**src/rtl/wb_intercon_nxm_pkg.sv**
```systemverilog
// Shared definitions for the wb_intercon_nxm Wishbone interconnect.
// Holds the default widths and counts, the arbiter state encoding and an index-width helper.
package wb_intercon_nxm_pkg;

  localparam int WB_ADR_WIDTH            = 32;
  localparam int WB_DATA_WIDTH           = 32;
  localparam int INTERCON_NUM_MASTERS    = 2;
  localparam int INTERCON_NUM_SLAVES     = 4;
  localparam int INTERCON_DEC_BITS       = 8;
  localparam int INTERCON_TIMEOUT_CYCLES = 255;

  typedef enum logic [0:0] {
    ARB_IDLE  = 1'b0,
    ARB_OWNED = 1'b1
  } arb_state_e;

  function automatic int idx_width(input int n);
    return (n > 1) ? $clog2(n) : 1;
  endfunction

endpackage

```
**src/rtl/wb_rr_arbiter.sv**
```systemverilog
// Round-robin arbiter: one-hot grant registered one cycle after a request, held while hold_i
// stays high; on release the pointer moves to the last owner and one idle cycle follows.
module wb_rr_arbiter
  import wb_intercon_nxm_pkg::*;
#(
  parameter int N = INTERCON_NUM_MASTERS
)(
  input  logic         clk,
  input  logic         rst,
  input  logic [N-1:0] req_i,
  input  logic         hold_i,
  output logic [N-1:0] grant_o
);

  localparam int IW = idx_width(N);

  arb_state_e      state_q, state_d;
  logic [N-1:0]    grant_q, grant_d;
  logic [IW-1:0]   owner_q, owner_d;
  logic [IW-1:0]   ptr_q, ptr_d;
  logic            hi_found, lo_found, pick_found;
  logic [IW-1:0]   hi_idx, lo_idx, pick_idx;
  logic [N-1:0]    pick_oh;

  // Search above the pointer first, then wrap to the bottom; descending loops keep the lowest hit.
  always_comb begin
    hi_found = 1'b0;
    lo_found = 1'b0;
    hi_idx   = '0;
    lo_idx   = '0;
    for (int i = N - 1; i >= 0; i--) begin
      hi_found = hi_found | (req_i[i] & (i > int'(ptr_q)));
      hi_idx   = (req_i[i] && (i > int'(ptr_q))) ? IW'(i) : hi_idx;
      lo_found = lo_found | (req_i[i] & (i <= int'(ptr_q)));
      lo_idx   = (req_i[i] && (i <= int'(ptr_q))) ? IW'(i) : lo_idx;
    end
    pick_found = hi_found | lo_found;
    pick_idx   = hi_found ? hi_idx : lo_idx;
    pick_oh    = '0;
    pick_oh[pick_idx] = 1'b1;
  end

  // Next-state logic for bus ownership.
  always_comb begin
    state_d = state_q;
    grant_d = grant_q;
    owner_d = owner_q;
    ptr_d   = ptr_q;
    case (state_q)
      ARB_IDLE: begin
        if (pick_found) begin
          state_d = ARB_OWNED;
          grant_d = pick_oh;
          owner_d = pick_idx;
        end else begin
          state_d = ARB_IDLE;
          grant_d = '0;
        end
      end
      ARB_OWNED: begin
        if (!hold_i) begin
          state_d = ARB_IDLE;
          grant_d = '0;
          ptr_d   = owner_q;
        end else begin
          state_d = ARB_OWNED;
        end
      end
      default: begin
        state_d = ARB_IDLE;
        grant_d = '0;
      end
    endcase
  end

  // State register; the pointer resets to N-1 so master 0 wins first.
  always_ff @(posedge clk) begin
    if (rst) begin
      state_q <= ARB_IDLE;
      grant_q <= '0;
      owner_q <= '0;
      ptr_q   <= IW'(N - 1);
    end else begin
      state_q <= state_d;
      grant_q <= grant_d;
      owner_q <= owner_d;
      ptr_q   <= ptr_d;
    end
  end

  assign grant_o = grant_q;

endmodule

```
**src/rtl/wb_intercon_nxm.sv**
```systemverilog
// NxM Wishbone classic shared-bus interconnect with round-robin arbitration and a default error slave.
// Optional watchdog enabled by defining INTERCON_TIMEOUT_EN.
module wb_intercon_nxm
  import wb_intercon_nxm_pkg::*;
#(
  parameter int NUM_MASTERS    = INTERCON_NUM_MASTERS,
  parameter int NUM_SLAVES     = INTERCON_NUM_SLAVES,
  parameter int ADR_WIDTH      = WB_ADR_WIDTH,
  parameter int DATA_WIDTH     = WB_DATA_WIDTH,
  parameter int SEL_WIDTH      = DATA_WIDTH / 8,
  parameter int DEC_BITS       = INTERCON_DEC_BITS,
  parameter logic [NUM_SLAVES*DEC_BITS-1:0] SLAVE_BASES = {8'h03, 8'h02, 8'h01, 8'h00},
  parameter int TIMEOUT_CYCLES = INTERCON_TIMEOUT_CYCLES
)(
  input  logic                            clk,
  input  logic                            rst,
  input  logic [NUM_MASTERS*ADR_WIDTH-1:0]  m_adr_i,
  input  logic [NUM_MASTERS*DATA_WIDTH-1:0] m_dat_i,
  input  logic [NUM_MASTERS*SEL_WIDTH-1:0]  m_sel_i,
  input  logic [NUM_MASTERS-1:0]            m_we_i,
  input  logic [NUM_MASTERS-1:0]            m_cyc_i,
  input  logic [NUM_MASTERS-1:0]            m_stb_i,
  output logic [NUM_MASTERS*DATA_WIDTH-1:0] m_dat_o,
  output logic [NUM_MASTERS-1:0]            m_ack_o,
  output logic [NUM_MASTERS-1:0]            m_err_o,
  output logic [NUM_MASTERS-1:0]            m_rty_o,
  output logic [ADR_WIDTH-1:0]              s_adr_o,
  output logic [DATA_WIDTH-1:0]             s_dat_o,
  output logic [SEL_WIDTH-1:0]              s_sel_o,
  output logic                              s_we_o,
  output logic [NUM_SLAVES-1:0]             s_cyc_o,
  output logic [NUM_SLAVES-1:0]             s_stb_o,
  input  logic [NUM_SLAVES*DATA_WIDTH-1:0]  s_dat_i,
  input  logic [NUM_SLAVES-1:0]             s_ack_i,
  input  logic [NUM_SLAVES-1:0]             s_err_i,
  input  logic [NUM_SLAVES-1:0]             s_rty_i,
  output logic [NUM_MASTERS-1:0]            grant_o
);

  logic [NUM_MASTERS-1:0] grant;
  logic [ADR_WIDTH-1:0]   own_adr;
  logic [DATA_WIDTH-1:0]  own_dat;
  logic [SEL_WIDTH-1:0]   own_sel;
  logic                   own_we, own_cyc, own_stb;
  logic [NUM_SLAVES-1:0]  hit_v, sel_oh;
  logic                   any_hit;
  logic [DATA_WIDTH-1:0]  slv_dat;
  logic                   slv_ack, slv_err, slv_rty;
  logic                   def_err_q, def_err_d;
  logic                   tmo_fire;

  wb_rr_arbiter #(.N(NUM_MASTERS)) u_arb (
    .clk     (clk),
    .rst     (rst),
    .req_i   (m_cyc_i),
    .hold_i  (own_cyc),
    .grant_o (grant)
  );

  assign grant_o = grant;

  // Owner request mux; the grant is one-hot (or zero when idle) so an AND-OR is sufficient.
  always_comb begin
    own_adr = '0;
    own_dat = '0;
    own_sel = '0;
    own_we  = 1'b0;
    own_cyc = 1'b0;
    own_stb = 1'b0;
    for (int i = 0; i < NUM_MASTERS; i++) begin
      own_adr = own_adr | (m_adr_i[i*ADR_WIDTH +: ADR_WIDTH] & {ADR_WIDTH{grant[i]}});
      own_dat = own_dat | (m_dat_i[i*DATA_WIDTH +: DATA_WIDTH] & {DATA_WIDTH{grant[i]}});
      own_sel = own_sel | (m_sel_i[i*SEL_WIDTH +: SEL_WIDTH] & {SEL_WIDTH{grant[i]}});
      own_we  = own_we  | (m_we_i[i] & grant[i]);
      own_cyc = own_cyc | (m_cyc_i[i] & grant[i]);
      own_stb = own_stb | (m_stb_i[i] & grant[i]);
    end
  end

  // Address decode; overlapping bases resolve to the lowest slave index.
  always_comb begin
    hit_v = '0;
    for (int k = 0; k < NUM_SLAVES; k++) begin
      hit_v[k] = (own_adr[ADR_WIDTH-1 -: DEC_BITS] == SLAVE_BASES[k*DEC_BITS +: DEC_BITS]);
    end
    sel_oh  = hit_v & (~hit_v + NUM_SLAVES'(1'b1));
    any_hit = |hit_v;
  end

  // Slave-side forwarding and return-path mux from the selected slave.
  always_comb begin
    s_adr_o = own_adr;
    s_dat_o = own_dat;
    s_sel_o = own_sel;
    s_we_o  = own_we;
    s_cyc_o = sel_oh & {NUM_SLAVES{own_cyc}};
    s_stb_o = sel_oh & {NUM_SLAVES{own_cyc & own_stb & ~tmo_fire}};
    slv_dat = '0;
    for (int k = 0; k < NUM_SLAVES; k++) begin
      slv_dat = slv_dat | (s_dat_i[k*DATA_WIDTH +: DATA_WIDTH] & {DATA_WIDTH{sel_oh[k]}});
    end
    slv_ack = |(s_ack_i & sel_oh);
    slv_err = |(s_err_i & sel_oh);
    slv_rty = |(s_rty_i & sel_oh);
  end

  // Default slave: one err per unmapped strobe, never back-to-back.
  always_comb begin
    def_err_d = own_cyc & own_stb & ~any_hit & ~def_err_q;
  end

  // Default slave error register.
  always_ff @(posedge clk) begin
    if (rst) begin
      def_err_q <= 1'b0;
    end else begin
      def_err_q <= def_err_d;
    end
  end

  // Terminations reach only the owner, and only while it still holds cyc.
  always_comb begin
    m_dat_o = '0;
    m_ack_o = '0;
    m_err_o = '0;
    m_rty_o = '0;
    for (int i = 0; i < NUM_MASTERS; i++) begin
      m_dat_o[i*DATA_WIDTH +: DATA_WIDTH] = grant[i] ? slv_dat : '0;
      m_ack_o[i] = grant[i] & own_cyc & slv_ack;
      m_err_o[i] = grant[i] & own_cyc & (slv_err | def_err_q | tmo_fire);
      m_rty_o[i] = grant[i] & own_cyc & slv_rty;
    end
  end

`ifdef INTERCON_TIMEOUT_EN
  localparam int TW = $clog2(TIMEOUT_CYCLES + 1);

  logic [TW-1:0] tmo_cnt_q, tmo_cnt_d;
  logic          slv_term;

  // Watchdog counts strobed cycles without a termination; fires on the TIMEOUT_CYCLES-th one.
  always_comb begin
    slv_term  = slv_ack | slv_err | slv_rty | def_err_q;
    tmo_fire  = own_cyc & own_stb & (tmo_cnt_q == TW'(TIMEOUT_CYCLES - 1));
    tmo_cnt_d = (tmo_fire || slv_term || !own_cyc) ? '0
              : (own_stb ? tmo_cnt_q + TW'(1'b1) : tmo_cnt_q);
  end

  // Watchdog counter register.
  always_ff @(posedge clk) begin
    if (rst) begin
      tmo_cnt_q <= '0;
    end else begin
      tmo_cnt_q <= tmo_cnt_d;
    end
  end
`else
  assign tmo_fire = 1'b0;
`endif

endmodule
```
**config.mk**
```make
export PLATFORM = ihp-sg13g2
export DESIGN_NAME = wb_intercon_nxm
export DESIGN_NICKNAME = d
export VERILOG_FILES = /design/src/rtl/wb_intercon_nxm_pkg.sv /design/src/rtl/wb_rr_arbiter.sv /design/src/rtl/wb_intercon_nxm.sv
export SDC_FILE = /design/constraint.sdc
export NUM_CORES = 1
export LEC_CHECK = 0
export ABC_CLOCK_PERIOD_IN_PS = 1100
export BUFFER_PORTS_ARGS = -buffer_cell sg13g2_buf_2
export CORE_ASPECT_RATIO = 0.7
export CORE_MARGIN = 20
export CORE_UTILIZATION = 33
export DETAILED_ROUTE_END_ITERATION = 12
export PLACE_DENSITY_LB_ADDON = 0.25
export SETUP_SLACK_MARGIN = 0.2
export SLEW_MARGIN = 20
export SYNTH_ARGS = -nofsm -noshare
export SYNTH_HDL_FRONTEND = slang
export SYNTH_SLANG_ARGS = --single-unit
export TNS_END_PERCENT = 10
```
**constraint.sdc**
```tcl
create_clock -name clk -period 1.1 [get_ports clk]
set_input_delay 0.055 -clock clk [delete_from_list [all_inputs] [get_ports clk]]
set_output_delay 0.055 -clock clk [all_outputs]
set_load 0.03 [all_outputs]
```
==> metrics.txt, run 1 <==
Final GP Congestion=0.714; Peak Freq=0.682 GHz; clk slew on worst S/H paths=20 ps; slowest stage cell, crit path=nand4_1; H-tree levels=1; Metal4 Resource Use GR=around 1.7%; drt first pass iters=5; first-pass GRT wire length=between 40000 and 50000 um; count leader, synth=nand3_1; tap cells=0; DP HPWL=28400 um; leakage=0.390 uW; Post-Syn Instances=514; Hold Buf Count CTS=0; Synth area leaders=nand3_1 (19%), a22oi_1 (15%), and2_1 (12%); Yosys reg bits=6; area delta synth->final=120%; TritonCTS clock tree=done; CTS root buffer=buf_8; IR Drop Worst-Case VDD=8.31 mV; crit path DAT=1410 ps; max-fanout violation count=0; Critical Path Most Common Cell=buf_8; routed vias/inst=around 6.1; syn_area_per_cell=10.2 um2; Metal3 usage=23.8%; Initial Util=34.3%; largest area contributor in the netlist=nand3_1; initial DRC count=676; Worst path top cell family by delay=simple AND/OR/NAND/NOR gates; Synth top area share=18.6%; Bufs on Longest Clock Path=2; Setup violations, final=approximately 120; crit-path cells=and2_2, a22oi_1, o21ai_1, buf_8, buf_4, nand3_1, nand4_1, and2_1, buf_8; TritonCTS buffer count=3; HP Class=in2reg; Filler cells=680; Seq/Total Area, Yosys=about 5.6%; worst setup path start=u_arb.grant_o[0]; launch point of the worst reg-to-reg path=u_arb.grant_o[0]; setup ws final=-367 ps; Yosys warnings=1; Max-Cap Viols=0; Tcrit/Tclk final=133%; CP Buf/Inv Count=3; Req. time, crit path=roughly 1000 ps; Metal2 GRT Util=39.3%; IO Count=433; Setup Skew=1.42 ps; PD cells=between 200 and 300 nW/um2; clk sinks=6; pin count of the biggest net entering global routing=9; violated checks=negative setup slack; Crit. End Element=primary output; Routed Antenna Nets=0; Hold Vio Cnt, Final=0; DR vias=roughly 6300; worst hold margin=97.2 ps; RSZ-0062 raised after global routing=true; Die Y=roughly 150 um; FF/Latch Area=298 um2; Congestion Overflow GR=0; most used routing layer=Metal2; die width=191 um; Max FO, Critical Path=8; crit path kind=reg2out; slew margin rel.=about nine tenths; drt total wl=36000 um; Hold Crit Start=rst; DRC errors left=0; overall power=3060 uW; # diodes=0; synth unique cells=29; Largest stage delay, worst path=250 ps; # nets final=roughly 1300; Worst-Margin Slew=246 ps; Post-synth top cells=nand3_1 (108), a22oi_1 (73), inv_1 (73); max-slew violations=0; row count=27; share of cells above drive strength 1=54.3%; GRT Total Usage=15.8%; mapped cell area=5260 um2; DIE AREA=27800 um2; I/O Buffers=432; status=finished with violations; core area=15300 um2; Worst setup SP type=register; vias in the first global route=5742; Clock Latency Late Sink=120 ps; DR WL/cell=34.8 um; initial antenna violation count=0; area occupied by multi-input gates=3740 um2; min Tclk post-route=about 1500 ps; Post-synth top flop=dfrbpq_1
-- power breakdown --
group	switching, uW	total [uW]	internal (uW)
registers	11.6	324	313
logic	1180	2460	1280
clock network	71.2	281	210
total	1260	3060	1800
-- state kept, by name, indices dropped and copies added, names as in the netlist --
name and count:
u_arb.grant_o 2, def_err_q 1, u_arb.owner_q 1, u_arb.ptr_q 1, u_arb.state_q 1
-- metrics by stage --
step	util [%]	area, um2	worst slack, ps	instances	setup TNS, ps
after floorplan	-	5390	-59.7	519	-3320
after global placement	63.4	9720	-182	1020	-13710
after detailed placement	63.4	9720	-231	1020	-16290
after CTS	72.3	11100	-308	1027	-20450
after global routing	75.3	11600	-444	1034	-32490
final	75.3	11600	-367	1034	-21930
-- placed cells by master, fill, tap and decap left out, drive strengths merged, types with 7 or more instances in the layout --
cell and n:
buf 571, nand3 108, a22oi 73, inv 73
and2 68, nand2 45, nand4 35, o21ai 8
nor2b 8, nor3 7
-- per-layer routing --
layer / vias up / wire [um] / share of wire [%]
Metal5: - / 271 / 0.75
Metal4: 30 / 3370 / 9.4
Metal3: 503 / 15200 / 42
Metal2: 2941 / 17100 / 48
Metal1: 2820 / - / -
-- worst reg2reg max path: stages, from the launching register on --
cell,delay (ps)
dfrbpq_2,210
buf_1,90
buf_4,100
a22oi_1,130
and2_1,130
mux2_1,160
or2_1,100
-- kinds of logic (layout without fill, tap and decap cells) --
| kind of cell | count (synthesis) | after routing | synth area share, % |
|---|---|---|---|
| AOI/OAI and AO/OA | 87 | 87 | 17.6 |
| buffers and inverters | 129 | 644 | 25.3 |
| DFF | 6 | 6 | 5.59 |
| muxes | 1 | 1 | 0.345 |
| other | 1 | 6 | 0.138 |
| and+or+nand+nor | 290 | 290 | 51.0 |
-- layout make-up --
class                           instances  area share [%]
Timing Repair Buffer                  567            60.5
Multi-Input combinational cell        378            32.4
Inverter                               73            3.46
Sequential cell                         6            2.58
Clock buffer                            4           0.675
Tie cell                                6           0.377
-- what timing repair did --
action                                 CTS  global route
gates resized for setup                209            51
setup endpoints to repair              153           154
pin swaps                               58            48
endpoints found under the hold margin    0             0
setup buffers                            3             7
-- final timing paths --
check                        to  slack (ps)  cells past startpoint
hold reg to reg       def_err_q         260                      1
setup reg to reg    u_arb.ptr_q          70                      6
setup / recovery     m_dat_o[6]        -370                      9
hold / removal    u_arb.owner_q         100                      2
(Power assumes the default switching activity.)
==> run 2: changes to the inputs <==
==> constraint.sdc (replaced) <==
create_clock -name clk -period 1.1 [get_ports clk]
set_input_delay 0.11 -clock clk [delete_from_list [all_inputs] [get_ports clk]]
set_output_delay 0.11 -clock clk [all_outputs]
set_load 0.03 [all_outputs]
==> metrics.txt, run 2 (synthesized netlist as in run 1, its figures left out) <==
Die Y=146 um (unchanged); GRT Total Usage=15.1% (-0.61 points); Hold Vio Cnt, Final=0 (unchanged); I/O Buffers=432 (unchanged); Crit. End Element=primary output; die width=191 um (unchanged); tap cells=0 (unchanged); DRC errors left=0 (unchanged); HP Class=in2reg; Post-Place Cell Area=9680 um2 (-0.39%); Max FO, Critical Path=8 (unchanged); Bufs on Longest Clock Path=2 (unchanged); drt total wl=35000 um (-2.8%); TritonCTS buffer count=3 (unchanged); final instance area=11500 um2 (-0.35%); most common cell after layout, fill and taps aside=buf_2; crit-path cells=buf_1, o21ai_1, nand2_2, nor3_2, buf_8, buf_16, buf_16, buf_1, nand2_2, nor3_2, buf_2; DR vias=6029 (-4.2%); slew margin rel.=91.1% (+0.87 points); Worst setup SP type=register; setup TNS=-26440 ps (-4510 ps); Max-Cap Viols=0 (unchanged); DR WL Metal3=14900 um (-1.9%); Initial Util=34.3% (unchanged); crit path kind=reg2out; IO Count=433 (unchanged); setup ws final=-355 ps (+12.4 ps); Routed Metal4 length=2170 um (-36%); Metal2 wire length=17800 um (+3.8%); leakage=0.387 uW (-0.66%); Congestion Overflow GR=0 (unchanged); TritonCTS clock tree=done; row count=27 (unchanged); # diodes=0 (unchanged); Final Util=75.1% (-0.26 points); DP HPWL=28500 um (+0.31%); Hold Buf Count CTS=0 (unchanged); area delta synth->final=119%; Routed Antenna Nets=0 (unchanged); Worst-Margin Slew=224 ps (-21.9 ps); Setup Skew=1.18 ps (-0.237 ps); pin count of the biggest net entering global routing=9 (unchanged); H-tree levels=1 (unchanged); initial DRC count=526 (-22%); Clock Latency Late Sink=120 ps (about the same); routed vias/inst=5.88 (-3.4%); vias in the first global route=5569 (-3.0%); status=finished with violations; Setup violations, final=98 (-17%); Place WS=-278 ps (-46.8 ps); share of cells above drive strength 1=54.7% (+0.48 points); clk sinks=6 (unchanged); RSZ-0062 raised after global routing=true; core area=15300 um2 (unchanged); CP Buf/Inv Count=6 (+3); Peak Freq=0.687 GHz (+0.85%); Worst path top cell family by delay=buffers and inverters; slowest stage cell, crit path=dfrbpq_2; first-pass GRT wire length=46500 um (-4.1%); max-fanout violation count=0 (unchanged); min Tclk post-route=1450 ps (-12.4 ps); clk slew on worst S/H paths=20 ps (about the same); violated checks=negative setup slack; CTS root buffer=buf_8; PD cells=266 nW/um2 (+0.38%); DIE AREA=27800 um2 (unchanged); Largest stage delay, worst path=200 ps (-50 ps); Tcrit/Tclk final=132% (-1.1 points); Req. time, crit path=990 ps (-50 ps); commonest non-fill, non-tap cells in the layout=buf_2 (353), nand3_1 (108), buf_8 (107); max-slew violations=0 (unchanged); # nets final=1310 (-0.68%); Final GP Congestion=0.715 (+0.17%); IR Drop Worst-Case VDD=7.04 mV (-15%); max reg flops=2 (unchanged); DR WL/cell=34.1 um (-1.9%); drt first pass iters=4 (-1); initial antenna violation count=0 (unchanged); crit path DAT=1340 ps (-70 ps)
## run 2: cell types whose count changed in the layout (fill, tap and decap cells not counted), sizes merged
cell and delta:
buf -9
## run 2: final timing paths
path | start | endpoint | slack [ps] | depth (start not counted)
setup reg to reg | u_arb.grant_o[1] | def_err_q | 20 | 7
hold reg to reg | def_err_q | def_err_q | 270 | 1
setup / recovery | u_arb.grant_o[0] | s_cyc_o[3] | -350 | 11
hold / removal | rst | u_arb.owner_q | 160 | 2
## run 2: metrics by stage
step / std cells / hold WS [ps] / total power, uW
2_1_floorplan: 519 / 163 / 1490
4_1_cts: 1022 / 157 / 2860
3_3_place_gp: 1016 / 253 / 2270
3_5_place_dp: 1016 / 259 / 2290
6_report: 1025 / 159 / 3070
5_1_grt: 1025 / 169 / 3200
## run 2: layer usage
| layer | vias up | share of wire, % | track usage [%] |
|---|---|---|---|
| Metal1 | 2807 | - | - |
| Metal2 | 2859 | 51 | 38.3 |
| Metal3 | 359 | 43 | 23.2 |
| Metal4 | 4 | 6.2 | 0.626 |
| Metal5 | - | 0.34 | 0.177 |
## run 2: report_power, final
group / total [uW] / switching [uW] / internal (uW)
sequential: 325 / 12.6 / 313
clock: 276 / 65.6 / 210
combinational: 2460 / 1170 / 1300
total: 3070 / 1250 / 1820
## run 2: what timing repair did
action | CTS | global route
gates cloned | 0 | 0
endpoints found under the setup margin | 152 | 152
resized for setup | 202 | 65
setup buffers | 2 | 3
pin swaps | 76 | 63
## run 2: cell type report
| type | count | area, um2 |
|---|---|---|
| Timing Repair Buffer | 558 | 6930 |
| Fill cell | 706 | 3820 |
| Multi-Input combinational cell | 378 | 3760 |
| Inverter | 73 | 403 |
| Sequential cell | 6 | 298 |
| Clock buffer | 4 | 78.0 |
| Tie cell | 6 | 43.5 |
